Note: the PDK is modified. The flow below ran on IHP SG13G2 with a modified .lib file, in which the cells' delays, pin capacitances and power were randomly rescaled. The results are therefore not those of the original IHP SG13G2. The other PDK files (.lef, .gds, wire RC) are unchanged.

===== config.mk =====
export PLATFORM = ihp-sg13g2
export DESIGN_NAME = tape_mem_arbiter_flat
export DESIGN_NICKNAME = d
export VERILOG_FILES = /design/src/rtl/tape_mem_arbiter_if.sv /design/src/rtl/tape_mem_arbiter.sv /design/src/flat_wrapper.sv
export SDC_FILE = /design/constraint.sdc
export NUM_CORES = 1
export LEC_CHECK = 0
export ABC_AREA = 1
export BUFFER_PORTS_ARGS = -buffer_cell sg13g2_buf_2
export CAP_MARGIN = 20
export CORE_ASPECT_RATIO = 0.7
export CORE_MARGIN = 22
export CORE_UTILIZATION = 45
export CTS_CLUSTER_SIZE = 6
export DETAILED_ROUTE_END_ITERATION = 10
export LIB_FILES = /design/modified/sg13g2_stdcell_typ_1p20V_25C.lib
export PLACE_DENSITY_LB_ADDON = 0.2
export SYNTH_ARGS = -nofsm -noshare
export SYNTH_HDL_FRONTEND = slang
export SYNTH_SLANG_ARGS = --single-unit

===== constraint.sdc =====
create_clock -name clk -period 1.2 [get_ports clk]
set_clock_uncertainty 0.05 [all_clocks]
set_input_delay 0.06 -clock clk [delete_from_list [all_inputs] [get_ports clk]]
set_output_delay 0.06 -clock clk [all_outputs]
set_load 0.05 [all_outputs]

===== src/rtl/tape_mem_arbiter_if.sv =====
// Bus bundle for the tape memory arbiter: interpreter core port, display scanner port, tape RAM port.
// The arbiter connects through the slave modport; requesters and the RAM use the master modport.
interface tape_mem_arbiter_if #(
  parameter int ADDR_W = 8,
  parameter int DATA_W = 8
);
  logic              core_req;
  logic              core_we;
  logic [ADDR_W-1:0] core_addr;
  logic [DATA_W-1:0] core_wdata;
  logic              core_ack;
  logic [DATA_W-1:0] core_rdata;

  logic              scan_req;
  logic [ADDR_W-1:0] scan_addr;
  logic              scan_ack;
  logic [DATA_W-1:0] scan_rdata;

  logic [ADDR_W-1:0] mem_addr;
  logic              mem_we;
  logic [DATA_W-1:0] mem_wdata;
  logic [DATA_W-1:0] mem_rdata;

  logic              busy;

  modport slave (
    input  core_req, core_we, core_addr, core_wdata,
    output core_ack, core_rdata,
    input  scan_req, scan_addr,
    output scan_ack, scan_rdata,
    output mem_addr, mem_we, mem_wdata,
    input  mem_rdata,
    output busy
  );

  modport master (
    output core_req, core_we, core_addr, core_wdata,
    input  core_ack, core_rdata,
    output scan_req, scan_addr,
    input  scan_ack, scan_rdata,
    input  mem_addr, mem_we, mem_wdata,
    output mem_rdata,
    input  busy
  );
endinterface


===== src/rtl/tape_mem_arbiter.sv =====
// Two-requester arbiter (interpreter core over display scanner) for a single-port synchronous tape RAM.
// Define TAPE_ARB_STARVE_GUARD_EN to let the scanner through after STARVE_MAX contended core grants.
module tape_mem_arbiter #(
  parameter int ADDR_W     = 8,
  parameter int DATA_W     = 8,
  parameter int STARVE_MAX = 4
) (
  input logic             clk,
  input logic             reset,
  tape_mem_arbiter_if.slave bus
);

  if (STARVE_MAX < 1 || STARVE_MAX > 15) begin : g_starve_max_range
    $error("tape_mem_arbiter: STARVE_MAX must be within 1..15");
  end

  typedef enum logic [1:0] {IDLE, ACCESS, DONE} state_t;

  state_t            state;
  logic              owner_scan;
  logic              lat_we;
  logic [ADDR_W-1:0] mem_addr_q;
  logic              mem_we_q;
  logic [DATA_W-1:0] mem_wdata_q;
  logic              core_ack_q;
  logic              scan_ack_q;
  logic              busy_q;
  logic [DATA_W-1:0] core_rdata_q;
  logic [DATA_W-1:0] scan_rdata_q;
  logic              grant_scan;

`ifdef TAPE_ARB_STARVE_GUARD_EN
  logic [3:0] starve_cnt;

  assign grant_scan = bus.scan_req && (!bus.core_req || starve_cnt == 4'(STARVE_MAX));

  // Counts core grants that were made while the scanner was waiting; only evaluated in IDLE.
  always_ff @(posedge clk) begin
    if (reset) begin
      starve_cnt <= '0;
    end else if (state == IDLE) begin
      if (!bus.scan_req || grant_scan) begin
        starve_cnt <= '0;
      end else if (bus.core_req) begin
        starve_cnt <= starve_cnt + 4'd1;
      end
    end
  end
`else
  assign grant_scan = bus.scan_req && !bus.core_req;
`endif

  always_ff @(posedge clk) begin
    if (reset) begin
      state        <= IDLE;
      owner_scan   <= 1'b0;
      lat_we       <= 1'b0;
      mem_addr_q   <= '0;
      mem_we_q     <= 1'b0;
      mem_wdata_q  <= '0;
      core_ack_q   <= 1'b0;
      scan_ack_q   <= 1'b0;
      busy_q       <= 1'b0;
      core_rdata_q <= '0;
      scan_rdata_q <= '0;
    end else begin
      case (state)
        IDLE: begin
          if (bus.core_req || bus.scan_req) begin
            state      <= ACCESS;
            busy_q     <= 1'b1;
            owner_scan <= grant_scan;
            if (grant_scan) begin
              mem_addr_q  <= bus.scan_addr;
              mem_we_q    <= 1'b0;
              mem_wdata_q <= '0;
              lat_we      <= 1'b0;
            end else begin
              mem_addr_q  <= bus.core_addr;
              mem_we_q    <= bus.core_we;
              mem_wdata_q <= bus.core_wdata;
              lat_we      <= bus.core_we;
            end
          end
        end
        ACCESS: begin
          state      <= DONE;
          mem_we_q   <= 1'b0;
          core_ack_q <= !owner_scan;
          scan_ack_q <= owner_scan;
        end
        DONE: begin
          state       <= IDLE;
          busy_q      <= 1'b0;
          core_ack_q  <= 1'b0;
          scan_ack_q  <= 1'b0;
          mem_addr_q  <= '0;
          mem_wdata_q <= '0;
          if (!lat_we) begin
            if (owner_scan) begin
              scan_rdata_q <= bus.mem_rdata;
            end else begin
              core_rdata_q <= bus.mem_rdata;
            end
          end
        end
        default: state <= IDLE;
      endcase
    end
  end

  // RAM data arrives during DONE, so a read passes it straight through while ack is high.
  assign bus.core_rdata = (core_ack_q && !lat_we) ? bus.mem_rdata : core_rdata_q;
  assign bus.scan_rdata = (scan_ack_q && !lat_we) ? bus.mem_rdata : scan_rdata_q;
  assign bus.core_ack   = core_ack_q;
  assign bus.scan_ack   = scan_ack_q;
  assign bus.mem_addr   = mem_addr_q;
  assign bus.mem_we     = mem_we_q;
  assign bus.mem_wdata  = mem_wdata_q;
  assign bus.busy       = busy_q;

endmodule


===== src/flat_wrapper.sv =====
// flat-port wrapper written by rule: the top's interface ports become plain ports
module tape_mem_arbiter_flat 
#(
  parameter int ADDR_W     = 8,
  parameter int DATA_W     = 8,
  parameter int STARVE_MAX = 4
)
  (clk, reset, bus_core_req, bus_core_we, bus_core_addr, bus_core_wdata, bus_core_ack, bus_core_rdata, bus_scan_req, bus_scan_addr, bus_scan_ack, bus_scan_rdata, bus_mem_addr, bus_mem_we, bus_mem_wdata, bus_mem_rdata, bus_busy);
  tape_mem_arbiter_if #(.ADDR_W(ADDR_W), .DATA_W(DATA_W)) bus_i ();
  input logic clk;
  input logic reset;
  input wire logic [$bits(bus_i.core_req)-1:0] bus_core_req;
  input wire logic [$bits(bus_i.core_we)-1:0] bus_core_we;
  input wire logic [$bits(bus_i.core_addr)-1:0] bus_core_addr;
  input wire logic [$bits(bus_i.core_wdata)-1:0] bus_core_wdata;
  output wire logic [$bits(bus_i.core_ack)-1:0] bus_core_ack;
  output wire logic [$bits(bus_i.core_rdata)-1:0] bus_core_rdata;
  input wire logic [$bits(bus_i.scan_req)-1:0] bus_scan_req;
  input wire logic [$bits(bus_i.scan_addr)-1:0] bus_scan_addr;
  output wire logic [$bits(bus_i.scan_ack)-1:0] bus_scan_ack;
  output wire logic [$bits(bus_i.scan_rdata)-1:0] bus_scan_rdata;
  output wire logic [$bits(bus_i.mem_addr)-1:0] bus_mem_addr;
  output wire logic [$bits(bus_i.mem_we)-1:0] bus_mem_we;
  output wire logic [$bits(bus_i.mem_wdata)-1:0] bus_mem_wdata;
  input wire logic [$bits(bus_i.mem_rdata)-1:0] bus_mem_rdata;
  output wire logic [$bits(bus_i.busy)-1:0] bus_busy;
  assign bus_i.core_req = bus_core_req;
  assign bus_i.core_we = bus_core_we;
  assign bus_i.core_addr = bus_core_addr;
  assign bus_i.core_wdata = bus_core_wdata;
  assign bus_core_ack = bus_i.core_ack;
  assign bus_core_rdata = bus_i.core_rdata;
  assign bus_i.scan_req = bus_scan_req;
  assign bus_i.scan_addr = bus_scan_addr;
  assign bus_scan_ack = bus_i.scan_ack;
  assign bus_scan_rdata = bus_i.scan_rdata;
  assign bus_mem_addr = bus_i.mem_addr;
  assign bus_mem_we = bus_i.mem_we;
  assign bus_mem_wdata = bus_i.mem_wdata;
  assign bus_i.mem_rdata = bus_mem_rdata;
  assign bus_busy = bus_i.busy;
  tape_mem_arbiter #(.ADDR_W(ADDR_W), .DATA_W(DATA_W), .STARVE_MAX(STARVE_MAX)) u_core (.clk(clk), .reset(reset), .bus(bus_i));
endmodule

===== ihp-sg13g2_excerpts/config.mk =====
# From ihp-sg13g2/config.mk (excerpt)
# A value set with ?= is a default, which the design's own settings replace.
export DONT_USE_CELLS += \
sg13g2_lgcp_1 \
sg13g2_sighold \
sg13g2_slgcp_1 \
sg13g2_dfrbp_2
export IO_PLACER_V ?= Metal2
export IO_PLACER_H ?= Metal3
export MIN_ROUTING_LAYER    ?= Metal2
export MAX_ROUTING_LAYER    ?= Metal5

===== ihp-sg13g2_excerpts/tech.lef =====
# From ihp-sg13g2/lef/sg13g2_tech.lef (excerpt)
LAYER Metal2
  TYPE ROUTING ;
  DIRECTION VERTICAL ;
  PITCH 0.48 ;
  WIDTH 0.20 ;
END Metal2
LAYER Metal3
  TYPE ROUTING ;
  DIRECTION HORIZONTAL ;
  PITCH 0.42 ;
  WIDTH 0.20 ;
END Metal3
LAYER Metal4
  TYPE ROUTING ;
  DIRECTION VERTICAL ;
  PITCH 0.48 ;
  WIDTH 0.20 ;
END Metal4
LAYER Metal5
  TYPE ROUTING ;
  DIRECTION HORIZONTAL ;
  PITCH 0.42 ;
  WIDTH 0.20 ;
END Metal5
# From ihp-sg13g2/lef/sg13g2_stdcell.lef (excerpt)
SITE CoreSite
  CLASS CORE ;
  SIZE 0.48 BY 3.78 ;
END CoreSite

===== ihp-sg13g2_excerpts/setRC.tcl =====
# From ihp-sg13g2/setRC.tcl (excerpt)
# kohm/um and pF/um, for estimates until the routed wires are extracted.
set_layer_rc -layer Metal2 -resistance 2.53519E-03 -capacitance 1.69121E-04
set_layer_rc -layer Metal3 -resistance 1.54329E-03 -capacitance 1.82832E-04
set_layer_rc -layer Metal4 -resistance 6.31424E-04 -capacitance 1.66454E-04
set_layer_rc -layer Metal5 -resistance 6.84051E-04 -capacitance 8.57431E-05
set_wire_rc -signal -resistance 2.07259E-03 -capacitance 1.73072E-04
set_wire_rc -clock -resistance 2.48603E-03 -capacitance 1.44812E-04

===== ihp-sg13g2_excerpts/modified/cells.lib =====
/* modified .lib (not the original values) */
/* Excerpt of the modified library that the flow read. It holds, for a selection of cell families,
   the type with the most total area after synthesis (run 1). It also covers part of the worst setup
   path after synthesis (run 1). Some of that path's arcs have their delay table, with only the
   index points near the path's slews and loads. Where several tables fit an arc's edges, the
   slowest sets its delay; tables that set no delay on this path are left out. Further tables are
   examples, with their first few index points only. Other cells, attributes and tables are omitted.
   */
/* /design/modified/sg13g2_stdcell_typ_1p20V_25C.lib (modified) */
library (sg13g2_stdcell_typ_1p20V_25C) {
  delay_model : table_lookup;
  capacitive_load_unit (1,pf);
  leakage_power_unit : "1pW";
  time_unit : "1ns";
  voltage_unit : "1V";
  nom_voltage : 1.2;
  power_lut_template (POWER_7x7ds1) {
    variable_1 : input_transition_time;
    variable_2 : total_output_net_capacitance;
  }
  lu_table_template (TIMING_DELAY_7x7ds1) {
    variable_1 : input_net_transition;
    variable_2 : total_output_net_capacitance;
  }
  power_lut_template (passive_POWER_7x1ds1) {
    variable_1 : input_transition_time;
  }
  cell (sg13g2_a21oi_1) {
    area : 9.072;
    cell_leakage_power : 285.048;
    pin (Y) {
      direction : "output";
      function : "!((A1*A2)+B1)";
      timing () {
        related_pin : "B1";
        timing_sense : negative_unate;
        timing_type : combinational;
        when : "(A1 * !A2)";
        cell_rise (TIMING_DELAY_7x7ds1) {
          index_1 ("0.0186, 0.0966");
          index_2 ("0.0234, 0.039, 0.0648, 0.108");
          values ( \
            "0.142306, 0.214768, 0.334208, 0.534006", \
            "0.170495, 0.243156, 0.362964, 0.563083" \
          );
        }
      }
      internal_power () {
        related_pin : "B1";
        rise_power (POWER_7x7ds1) {
          index_1 ("0.0186, 0.0966");
          index_2 ("0.001, 0.0234, 0.039");
          values ( \
            "0.00235911, 0.00282981, 0.00278639", \
            "0.00229658, 0.00256801, 0.00261854" \
          );
        }
      }
    }
    pin (A1) {
      direction : "input";
      capacitance : 0.00268239;
      rise_capacitance : 0.00265747;
      fall_capacitance : 0.00270731;
    }
    pin (A2) {
      direction : "input";
      capacitance : 0.00271405;
      rise_capacitance : 0.00275528;
      fall_capacitance : 0.00267281;
    }
    pin (B1) {
      direction : "input";
      capacitance : 0.00256168;
      rise_capacitance : 0.00262443;
      fall_capacitance : 0.00249893;
    }
  }
  cell (sg13g2_buf_1) {
    area : 7.2576;
    pin (X) {
      direction : "output";
      function : "A";
      timing () {
        related_pin : "A";
        timing_sense : positive_unate;
        timing_type : combinational;
        cell_rise (TIMING_DELAY_7x7ds1) {
          index_1 ("0.0186, 0.0966");
          index_2 ("0.0234, 0.039");
          values ( \
            "0.154522, 0.212914", \
            "0.199966, 0.258453" \
          );
        }
      }
    }
    pin (A) {
      direction : "input";
      capacitance : 0.00242183;
      rise_capacitance : 0.00245322;
      fall_capacitance : 0.00239043;
    }
  }
  cell (sg13g2_buf_8) {
    area : 23.5872;
    cell_leakage_power : 1620.89;
    pin (X) {
      direction : "output";
      function : "A";
    }
    pin (A) {
      direction : "input";
      capacitance : 0.00916538;
      rise_capacitance : 0.00931847;
      fall_capacitance : 0.00901231;
    }
  }
  cell (sg13g2_dfrbpq_1) {
    area : 48.9888;
    cell_leakage_power : 750.459;
    pin (Q) {
      direction : "output";
      function : "IQ";
      timing () {
        related_pin : "CLK";
        timing_sense : non_unate;
        timing_type : rising_edge;
        cell_rise (TIMING_DELAY_7x7ds1) {
          index_1 ("0.0186, 0.0966, 0.174");
          index_2 ("0.039, 0.0648");
          values ( \
            "0.262223, 0.333375", \
            "0.300103, 0.3709", \
            "0.325384, 0.39617" \
          );
        }
      }
    }
    pin (CLK) {
      direction : "input";
      capacitance : 0.00276968;
      rise_capacitance : 0.00296935;
      fall_capacitance : 0.00253673;
      internal_power () {
        rise_power (passive_POWER_7x1ds1) {
          index_1 ("0.0186, 0.0966");
          values ( \
            "0.0121515, 0.0117266" \
          );
        }
      }
    }
    pin (D) {
      direction : "input";
      capacitance : 0.00141962;
      rise_capacitance : 0.00140953;
      fall_capacitance : 0.00142972;
    }
    pin (RESET_B) {
      direction : "input";
      capacitance : 0.00508666;
      rise_capacitance : 0.00509659;
      fall_capacitance : 0.00507838;
    }
    ff (IQ,IQN) {
      clear : "RESET_B'";
      clocked_on : "CLK";
      next_state : "D";
    }
  }
  cell (sg13g2_inv_1) {
    area : 5.4432;
    cell_leakage_power : 98.915;
    pin (Y) {
      direction : "output";
      function : "!(A)";
      timing () {
        related_pin : "A";
        timing_sense : negative_unate;
        timing_type : combinational;
        cell_rise (TIMING_DELAY_7x7ds1) {
          index_1 ("0.0186, 0.0966");
          index_2 ("0.001, 0.0234");
          values ( \
            "0.0250889, 0.103574", \
            "0.0485967, 0.155402" \
          );
        }
      }
    }
    pin (A) {
      direction : "input";
      capacitance : 0.00235131;
      rise_capacitance : 0.00239374;
      fall_capacitance : 0.00230888;
    }
  }
  cell (sg13g2_nor2_1) {
    area : 7.2576;
    pin (Y) {
      direction : "output";
      function : "!(A+B)";
      timing () {
        related_pin : "B";
        timing_sense : negative_unate;
        timing_type : combinational;
        cell_fall (TIMING_DELAY_7x7ds1) {
          index_1 ("0.0966, 0.174");
          index_2 ("0.001, 0.0234, 0.039");
          values ( \
            "0.0362851, 0.100616, 0.13204", \
            "0.0458166, 0.129492, 0.166478" \
          );
        }
      }
    }
    pin (A) {
      direction : "input";
      capacitance : 0.00282783;
      rise_capacitance : 0.00280133;
      fall_capacitance : 0.00285434;
    }
    pin (B) {
      direction : "input";
      capacitance : 0.00271473;
      rise_capacitance : 0.00278328;
      fall_capacitance : 0.00264617;
    }
  }
  cell (sg13g2_nor2b_2) {
    area : 12.7008;
    pin (Y) {
      direction : "output";
      function : "!(A+!B_N)";
      timing () {
        related_pin : "B_N";
        timing_sense : positive_unate;
        timing_type : combinational;
        cell_rise (TIMING_DELAY_7x7ds1) {
          index_1 ("0.174, 0.3294");
          index_2 ("0.001, 0.0468, 0.078");
          values ( \
            "0.119137, 0.233659, 0.3093", \
            "0.150273, 0.266138, 0.34181" \
          );
        }
      }
    }
    pin (A) {
      direction : "input";
      capacitance : 0.00527463;
      rise_capacitance : 0.00542002;
      fall_capacitance : 0.00512926;
    }
    pin (B_N) {
      direction : "input";
      capacitance : 0.00249284;
      rise_capacitance : 0.00253427;
      fall_capacitance : 0.00245141;
    }
  }
  cell (sg13g2_nor3_2) {
    area : 16.3296;
    cell_leakage_power : 341.706;
    pin (Y) {
      direction : "output";
      function : "!(A+B+C)";
      internal_power () {
        related_pin : "C";
        rise_power (POWER_7x7ds1) {
          index_1 ("0.0186, 0.0966, 0.174");
          index_2 ("0.001, 0.0468");
          values ( \
            "0.00712963, 0.00808447", \
            "0.0069117, 0.00753142", \
            "0.00724295, 0.0073045" \
          );
        }
      }
    }
    pin (A) {
      direction : "input";
      capacitance : 0.00535651;
      rise_capacitance : 0.00529534;
      fall_capacitance : 0.00541769;
    }
    pin (B) {
      direction : "input";
      capacitance : 0.00534917;
      rise_capacitance : 0.00534764;
      fall_capacitance : 0.0053507;
    }
    pin (C) {
      direction : "input";
      capacitance : 0.00518182;
      rise_capacitance : 0.00534113;
      fall_capacitance : 0.0050225;
    }
  }
  cell (sg13g2_tiehi) {
    area : 7.2576;
    cell_leakage_power : 122.519;
    pin (L_HI) {
      direction : "output";
      function : "1";
    }
  }
}

Results with the modified .lib:
* Word level (Yosys, flattened, before mapping)
Index checks and enable logic that the tools add are counted.
** Cells by class
- Equality and inequality tests :: 3
- Muxes and demuxes :: 17
- Bitwise logic cells :: 2
- Reductions and logical operators :: 16
** Operators by type and width (count)
- 8-bit two-way mux :: 6
- 8-bit case mux with 2 select lines :: 2
- 1-bit case mux with 2 select lines :: 4
- 2-bit AND reduction :: 3
- 3-bit AND reduction :: 2
- 2-bit nonzero test :: 3
- 2-bit case mux with 2 select lines :: 1
- 1-bit logical AND :: 3
- 1-bit zero test :: 3
- 1-bit two-way mux :: 3
- 2-bit by 1-bit equality test with 1-bit output, second input constant :: 1
- 2-bit equality test, second input constant :: 1
- 2-bit zero test :: 1
- 2-bit two-way mux :: 1
- 2-bit by 1-bit inequality test with 1-bit output, second input constant :: 1
- 1-bit NOT :: 2
- 1-bit logical OR :: 1
** Word-level totals
- Bits in registers :: 40
- Logic and storage cells :: 49

* Depth between registers and ports, before layout
Gate-level depths: netlist (run 1).
- Depth in word-level cells :: 5
- Gate-level depth with buffers :: 7

* Worst setup path before layout (run 1)
OpenSTA, ideal clock, no wires.
- Path type :: register -> output
- Start :: reg u_core.core_ack_q (netlist: u_core.bus.core_ack)
- End :: out bus_core_rdata[5]
- Arrival :: 1.004 ns
- Data required time :: 1.090 ns
- Path slack :: 0.086 ns
- Cell stages (with the launch flop) :: 5
- Buffers on the path :: 1
- Cells stage by stage :: dfrbpq_1 nor2b_2 buf_1 nor2_1 a21oi_1
** On the way
- Word-level cells in the longest chain between the ends :: 2
** RTL lines
- start: declaration :: line tape_mem_arbiter.sv:25 : logic core_ack_q;
- start signal: assignment :: line tape_mem_arbiter.sv:89 : core_ack_q <= !owner_scan;
- 1-bit logical AND :: line tape_mem_arbiter.sv:113 : assign bus.core_rdata = (core_ack_q && !lat_we) ? bus.mem_rdata : core_rdata_q;
- 8-bit two-way mux :: line tape_mem_arbiter.sv:113
- end: declaration :: line flat_wrapper.sv:17 : output wire logic [$bits(bus_i.core_rdata)-1:0] bus_core_rdata;
No other way between the ends.

* Final worst setup path (run 1)
- Start :: reg u_core.scan_ack_q (netlist: u_core.bus.scan_ack)
- End :: out bus_scan_rdata[7]
** On the way
- Word-level cells in the longest chain between the ends :: 2
** RTL lines
- start: declaration :: line tape_mem_arbiter.sv:26 : logic scan_ack_q;
- start signal: assignment :: line tape_mem_arbiter.sv:90 : scan_ack_q <= owner_scan;
- 1-bit logical AND :: line tape_mem_arbiter.sv:114 : assign bus.scan_rdata = (scan_ack_q && !lat_we) ? bus.mem_rdata : scan_rdata_q;
- 8-bit two-way mux :: line tape_mem_arbiter.sv:114
- end: declaration :: line flat_wrapper.sv:21 : output wire logic [$bits(bus_i.scan_rdata)-1:0] bus_scan_rdata;
No other way between the ends.

* The excerpt's cells in the synthesized netlist (run 1)
** Cells by type
- dfrbpq_1 :: count 40, area 1959.6 µm²
- a21oi_1 :: count 57, area 517.1 µm²
- nor3_2 :: count 22, area 359.3 µm²
- nor2_1 :: count 42, area 304.8 µm²
- inv_1 :: count 47, area 255.8 µm²
- buf_8 :: count 5, area 117.9 µm²
- buf_1 :: count 4, area 29.0 µm²
- nor2b_2 :: count 2, area 25.4 µm²
- tiehi :: count 1, area 7.3 µm²
- types not in the excerpt (9) :: count 67, area 653.1 µm²
- all cells :: count 287, area 4229.3 µm²

* Worst setup path after synthesis (run 1), arc by arc
OpenSTA, ideal clock, no wires.
** Start of the path
- Path type :: register -> output
- Clock arrival at the launching flip-flop :: 0.0000 ns
** Arc by arc
- dfrbpq_1 :: pins CLK -> Q, edges rise -> rise, input slew 0.0000 ns, output load 0.0554 pF, arc delay 0.2984 ns
- nor2b_2 :: pins B_N -> Y, edges rise -> rise, input slew 0.2289 ns, output load 0.0192 pF, arc delay 0.1757 ns
- buf_1 :: pins A -> X, edges rise -> rise, input slew 0.0853 ns, output load 0.0276 pF, arc delay 0.2092 ns
- nor2_1 :: pins B -> Y, edges rise -> fall, input slew 0.1620 ns, output load 0.0025 pF, arc delay 0.0497 ns
- a21oi_1 :: pins B1 -> Y, edges fall -> rise, input slew 0.0345 ns, output load 0.0500 pF, arc delay 0.2715 ns
** At the end point
- Arrival :: 1.0045 ns
- Data required time :: 1.0900 ns
- Path slack :: 0.0855 ns

Results with the modified .lib:
==> results_dict.tcl, run 1 <==
set metrics [dict create \
    detail-route-antenna-nets 0 \
    cp-start-kind "register" \
    fillers 465 \
    finalHoldViolations 0 \
    dp.cells 410 \
    cp.required_ns 1.09 \
    period_share 1.01 \
    max_slew_margin 0.883 \
    multiInputGateArea_um2 1880 \
    mostFrequentLayoutCell "buf_2" \
    hpwl_mm 7.18 \
    overflow 0 \
    clockBufferDepth 2 \
    start_util 0.461 \
    slew_violations 0 \
    syn_avg_cell_area_um2 14.7 \
    numPortBuffers 72 \
    grt_max_degree 9 \
    wire_per_inst_um 21.6 \
    final_cells 450 \
    core_region_area_um2 9180 \
    ys_warn_count 1 \
    synthCells 287 \
    mostFrequentLayoutCells "66 x buf_2, 47 x inv_1, 41 x a21oi_1" \
    n_antenna_cell 0 \
    dieWidth_um 160 \
    numCtsBuffers 9 \
    grt_use_total 0.0681 \
    antenna_found_initial 0 \
    vias 2274 \
    grt_pass1_wl_mm 15.5 \
    crit_fanout 7 \
    setup_ws_ns -0.00832 \
    num_rows 21 \
    powerDensity_nw_per_um2 561 \
    arrival_ns 1.10 \
    rsz0062_at_grt "yes" \
    setup_viol 3 \
    drtIter0Drc 99 \
    violations "negative setup slack" \
    outcome "finished with violations" \
    endpoint_kind "primary output" \
    netlist_area_um2 4230 \
    detail_route.first_pass.iterations 4 \
    crit_type "register to primary output" \
    io_pins 73 \
    wirelength_mm 9.71 \
    clk_pin_slew_worst_paths_ns 0.06 \
    die_h_um 125 \
    grt_pass1_vias 2452 \
    ys_types 18 \
    finish.utilization 0.673 \
    cts_tree "done" \
    final_layout_size_suffix_gt1_frac 0.353 \
    tapCellCount 0 \
    tightest_slew_ns 0.294 \
    ys_seq_area_frac 0.463 \
    die-area_um2 20000 \
    root_buffer "buf_4" \
    reg2reg_slack_ns 0.12 \
    fin_crit_ns 1.21 \
    synth_top_area_frac 0.463 \
    clk_latency_ns 0.33 \
    synth_largest_area_cell "dfrbpq_1" \
    maxCapViolCount 0 \
    h-tree-depth 3 \
    regArea_um2 1970 \
    leakage_nw 490 \
    viasPerCell 5.05 \
    fmax_mhz 828 \
    nets 489 \
    place.gp.congestion 0.520 \
    syn_to_final_growth_pct 46.2 \
    yosys-top-cells-area "dfrbpq_1 46%, a21oi_1 12%, nor3_2 8.5%" \
    peakVddDrop_uv 6250 \
    drv_fanout 0 \
    synth_seq_cells 40 \
    clock-sinks 40 \
    hold_path_class "input port to register" \
    drc_errors 0 \
]
==> path summary, 6_finish.rpt <==
check	from	endpoint	cells past startpoint
hold / removal	bus_core_addr[3]	u_core.bus.mem_addr[3]$_SDFFE_PP0P_	7
hold reg to reg	u_core.core_rdata_q[7]$_SDFFE_PP0P_	u_core.core_rdata_q[7]$_SDFFE_PP0P_	2
setup / recovery	u_core.bus.scan_ack$_SDFFE_PP0P_	bus_scan_rdata[7]	5
setup reg to reg	u_core.state[1]$_SDFFE_PP0P_	u_core.scan_rdata_q[5]$_SDFFE_PP0P_	5
==> worst max-delay path, cell delays in order, from the launching register on <==
cell and delay, ns:
dfrbpq_2 0.20, nor2b_2 0.16, buf_8 0.17, nor2_1 0.04, a21oi_2 0.06, buf_8 0.13
==> synthesized netlist by cell type (all sizes together) <==
master / count
nor2b: 27
tiehi: 1
a22oi: 1
nor2: 43
buf: 14
inv: 52
a21oi: 63
nor3: 46
dfrbpq: 40
==> routing by layer <==
metal	vias to the layer above	track usage	routed length, µm
Metal1	1240	-	-
Metal2	989	0.173	5330
Metal3	45	0.105	4110
Metal4	0	0.00300	283
Metal5	-	0	0
==> cells by family after synthesis <==
family | count (synthesis) | share of synthesized area
AO/OA/AOI/OAI | 64 | 0.145
buffers and inverters | 66 | 0.119
flip-flops | 40 | 0.463
other | 1 | 0.00172
AND/OR/NAND/NOR | 116 | 0.271
==> registers in the layout, indices dropped and copies added (netlist names) <==
register / flops
u_core.bus.busy: 1
u_core.bus.core_ack: 1
u_core.bus.mem_addr: 8
u_core.bus.mem_wdata: 8
u_core.bus.mem_we: 1
u_core.bus.scan_ack: 1
u_core.core_rdata_q: 8
u_core.lat_we: 1
u_core.owner_scan: 1
u_core.scan_rdata_q: 8
u_core.state: 2
==> power breakdown <==
part	total (W)	internal [W]	switching, W
clock	0.000613	0.000312	0.000301
sequential	0.00211	0.00208	0.0000297
combinational	0.000747	0.000349	0.000398
total	0.00347	0.00274	0.000729
==> per-stage QoR <==
stage | setup slack [ns] | setup TNS, ns | cell area (µm²) | power, W | hold slack [ns]
2_1_floorplan | 0.0855 | 0 | 4510 | 0.00253 | 0.0938
3_3_place_gp | 0.194 | 0 | 5180 | 0.00270 | 0.188
3_5_place_dp | 0.151 | 0 | 5180 | 0.00271 | 0.192
4_1_cts | -0.0373 | -0.224 | 6080 | 0.00345 | 0.000730
5_1_grt | -0.0956 | -0.547 | 6180 | 0.00359 | 0.00342
6_report | -0.00832 | -0.0175 | 6180 | 0.00347 | 0.0148
==> cell type report <==
cell class                      instances  share of cell area
Clock buffer                            9              0.0211
Inverter                               52              0.0484
Multi-Input combinational cell        180               0.304
Sequential cell                        40               0.318
Tie cell                               40              0.0469
Timing Repair Buffer                  129               0.262
==> what timing repair did <==
action                                 in CTS  in global routing
gates resized for setup                    56                 15
setup endpoints to repair                  14                 20
endpoints found under the hold margin      33                  0
setup buffers                               3                  2
pin swaps                                   0                  1
hold buffers                               26                  0
Power figures use the tool's default switching activity.
==> run 2, diff against run 1 <==
- PLACE_DENSITY: not set -> 0.8
- PLACE_DENSITY_LB_ADDON: 0.2 -> not set
Results with the modified .lib:
==> run 2 against run 1 <==
Largest cell class unchanged. Non-clock buffer count down 5. Die area is the same. The flow still finishes with violations (negative setup slack). Total power decreased by 1.1%. Final cell count decreased by 1.1%. Critical endpoint is now bus_core_rdata[4].
==> results_dict.tcl, run 2 (synthesis results as in run 1) <==
set metrics [dict create \
    outcome "finished with violations" \
    violations "negative setup slack" \
    finalHoldViolations 0 \
    drv_fanout 0 \
    vias 2283 \
    clockBufferDepth 2 \
    reg2regPathDepth 5 \
    top_layer_used "Metal4" \
    core_region_area_um2 9180 \
    detail_route.first_pass.iterations 4 \
    regArea_um2 1970 \
    viasPerCell 5.13 \
    antenna_found_initial 0 \
    io_pins 73 \
    max_slew_margin 0.900 \
    setup_tns_ns -0.00174 \
    root_buffer "buf_4" \
    place.gp.congestion 0.538 \
    rsz0062_at_grt "yes" \
    wl_metal2_mm 5.67 \
    numPortBuffers 72 \
    die_h_um 125 \
    tightest_slew_ns 0.250 \
    final_cell_area_um2 6080 \
    clk_pin_slew_worst_paths_ns 0.05 \
    metal3_length_mm 3.63 \
    detail-route-antenna-nets 0 \
    critical_path.top_delay_family "buffers and inverters" \
    hpwl_mm 7.09 \
    drc_errors 0 \
    powerDensity_nw_per_um2 564 \
    critPathMostFrequentCell "buf_8" \
    setup_viol 1 \
    h-tree-depth 3 \
    grt_pass1_wl_mm 15.1 \
    wire_per_inst_um 21.7 \
    arrival_ns 1.09 \
    overflow 0 \
    setup_ws_ns -0.00174 \
    nets 484 \
    crit_cells 5 \
    crit_type "register to primary output" \
    mostFrequentLayoutCells "67 x buf_2, 47 x inv_1, 42 x a21oi_1" \
    cts_tree "done" \
    tapCellCount 0 \
    place_area_um2 5150 \
    num_rows 21 \
    grt_use_total 0.0665 \
    drtIter0Drc 124 \
    multiInputGateArea_um2 1890 \
    cpPeakStageDelay_ns 0.20 \
    critPathBufInv 2 \
    p_total_w 0.00343 \
    grt_max_degree 9 \
    cp_slowest_cell "dfrbpq_2" \
    dieWidth_um 160 \
    peakVddDrop_uv 4350 \
    clk_latency_ns 0.32 \
    wirelength_mm 9.67 \
    leakage_nw 506 \
    final_layout_size_suffix_gt1_frac 0.362 \
    cp-start-kind "register" \
    cp.required_ns 1.09 \
    clock-sinks 40 \
    endpoint_kind "primary output" \
    route.metal4.wl_um 364 \
    crit_fanout 8 \
    start_util 0.461 \
    slew_violations 0 \
    maxCapViolCount 0 \
    syn_to_final_growth_pct 43.8 \
    fmax_mhz 832 \
    crit_chain "nor2b_2, buf_8, nor2_2, a21oi_2, buf_8" \
    fin_crit_ns 1.20 \
    hold_path_class "input port to register" \
    grt_pass1_vias 2365 \
    fillers 449 \
    hold_depth 7 \
    die-area_um2 20000 \
    n_antenna_cell 0 \
    numCtsBuffers 9 \
    period_share 1.00 \
    mostFrequentLayoutCell "buf_2" \
    dpl_worst_slack_ns 0.110 \
]
run 2: cell types whose count changed in the layout (fill, tap and decap cells not counted):
cell	before	now
dlygate4sd3_1	26	20
nor2_2	10	13
buf_1	17	18
a21oi_1	41	42
buf_8	20	19
buf_2	66	67
a21oi_2	22	21
nor2_1	33	30
run 2: worst paths after layout:
path                            slack, ns                                start                             endpoint
worst max-delay path               -0.002     u_core.bus.core_ack$_SDFFE_PP0P_                    bus_core_rdata[4]
worst min-delay path                0.007                     bus_core_addr[7]  u_core.bus.mem_addr[7]$_SDFFE_PP0P_
worst max register to register       0.10           u_core.lat_we$_SDFFE_PP0P_  u_core.core_rdata_q[0]$_SDFFE_PP0P_
worst min register to register       0.23  u_core.scan_rdata_q[5]$_SDFFE_PP0P_  u_core.scan_rdata_q[5]$_SDFFE_PP0P_
run 2: power by group:
part	switching, W	internal (W)	total, W
sequential	0.0000307	0.00208	0.00211
clock	0.000281	0.000311	0.000593
combinational	0.000396	0.000331	0.000728
total	0.000708	0.00272	0.00343
run 2: repair_timing:
action,in CTS,in global routing
pin swaps,0,0
setup buffers,4,3
hold buffers,20,0
gates resized for setup,44,28
setup endpoints to repair,11,25
endpoints found under the hold margin,29,0
run 2: per-layer routing:
metal   track usage  vias up
Metal4      0.00185        0
Metal3       0.0908       61
Metal5            0        -
Metal2        0.186      992
Metal1            -     1230
run 2: stage by stage:
step	cells	hold slack, ns	utilization
after floorplan	326	0.0938	-
after global placement	409	0.190	0.561
after detailed placement	409	0.193	0.561
after CTS	442	0.00174	0.645
after global routing	445	0.0223	0.663
final	445	0.00743	0.663
run 2: worst reg2reg max path, delay by kind of cell (launching register included):
kind / cells / stage delay (ns)
and+or+nand+nor: 2 / 0.27
buffers and inverters: 2 / 0.36
AOI/OAI and AO/OA: 1 / 0.09
DFF: 1 / 0.21
run 2: layout make-up:
| class | count | share of cell area |
|---|---|---|
| tie | 40 | 0.0477 |
| timing repair buffer | 124 | 0.249 |
| sequential | 40 | 0.323 |
| clock buffer | 9 | 0.0215 |
| inverter | 52 | 0.0492 |
| multi-input combinational | 180 | 0.310 |
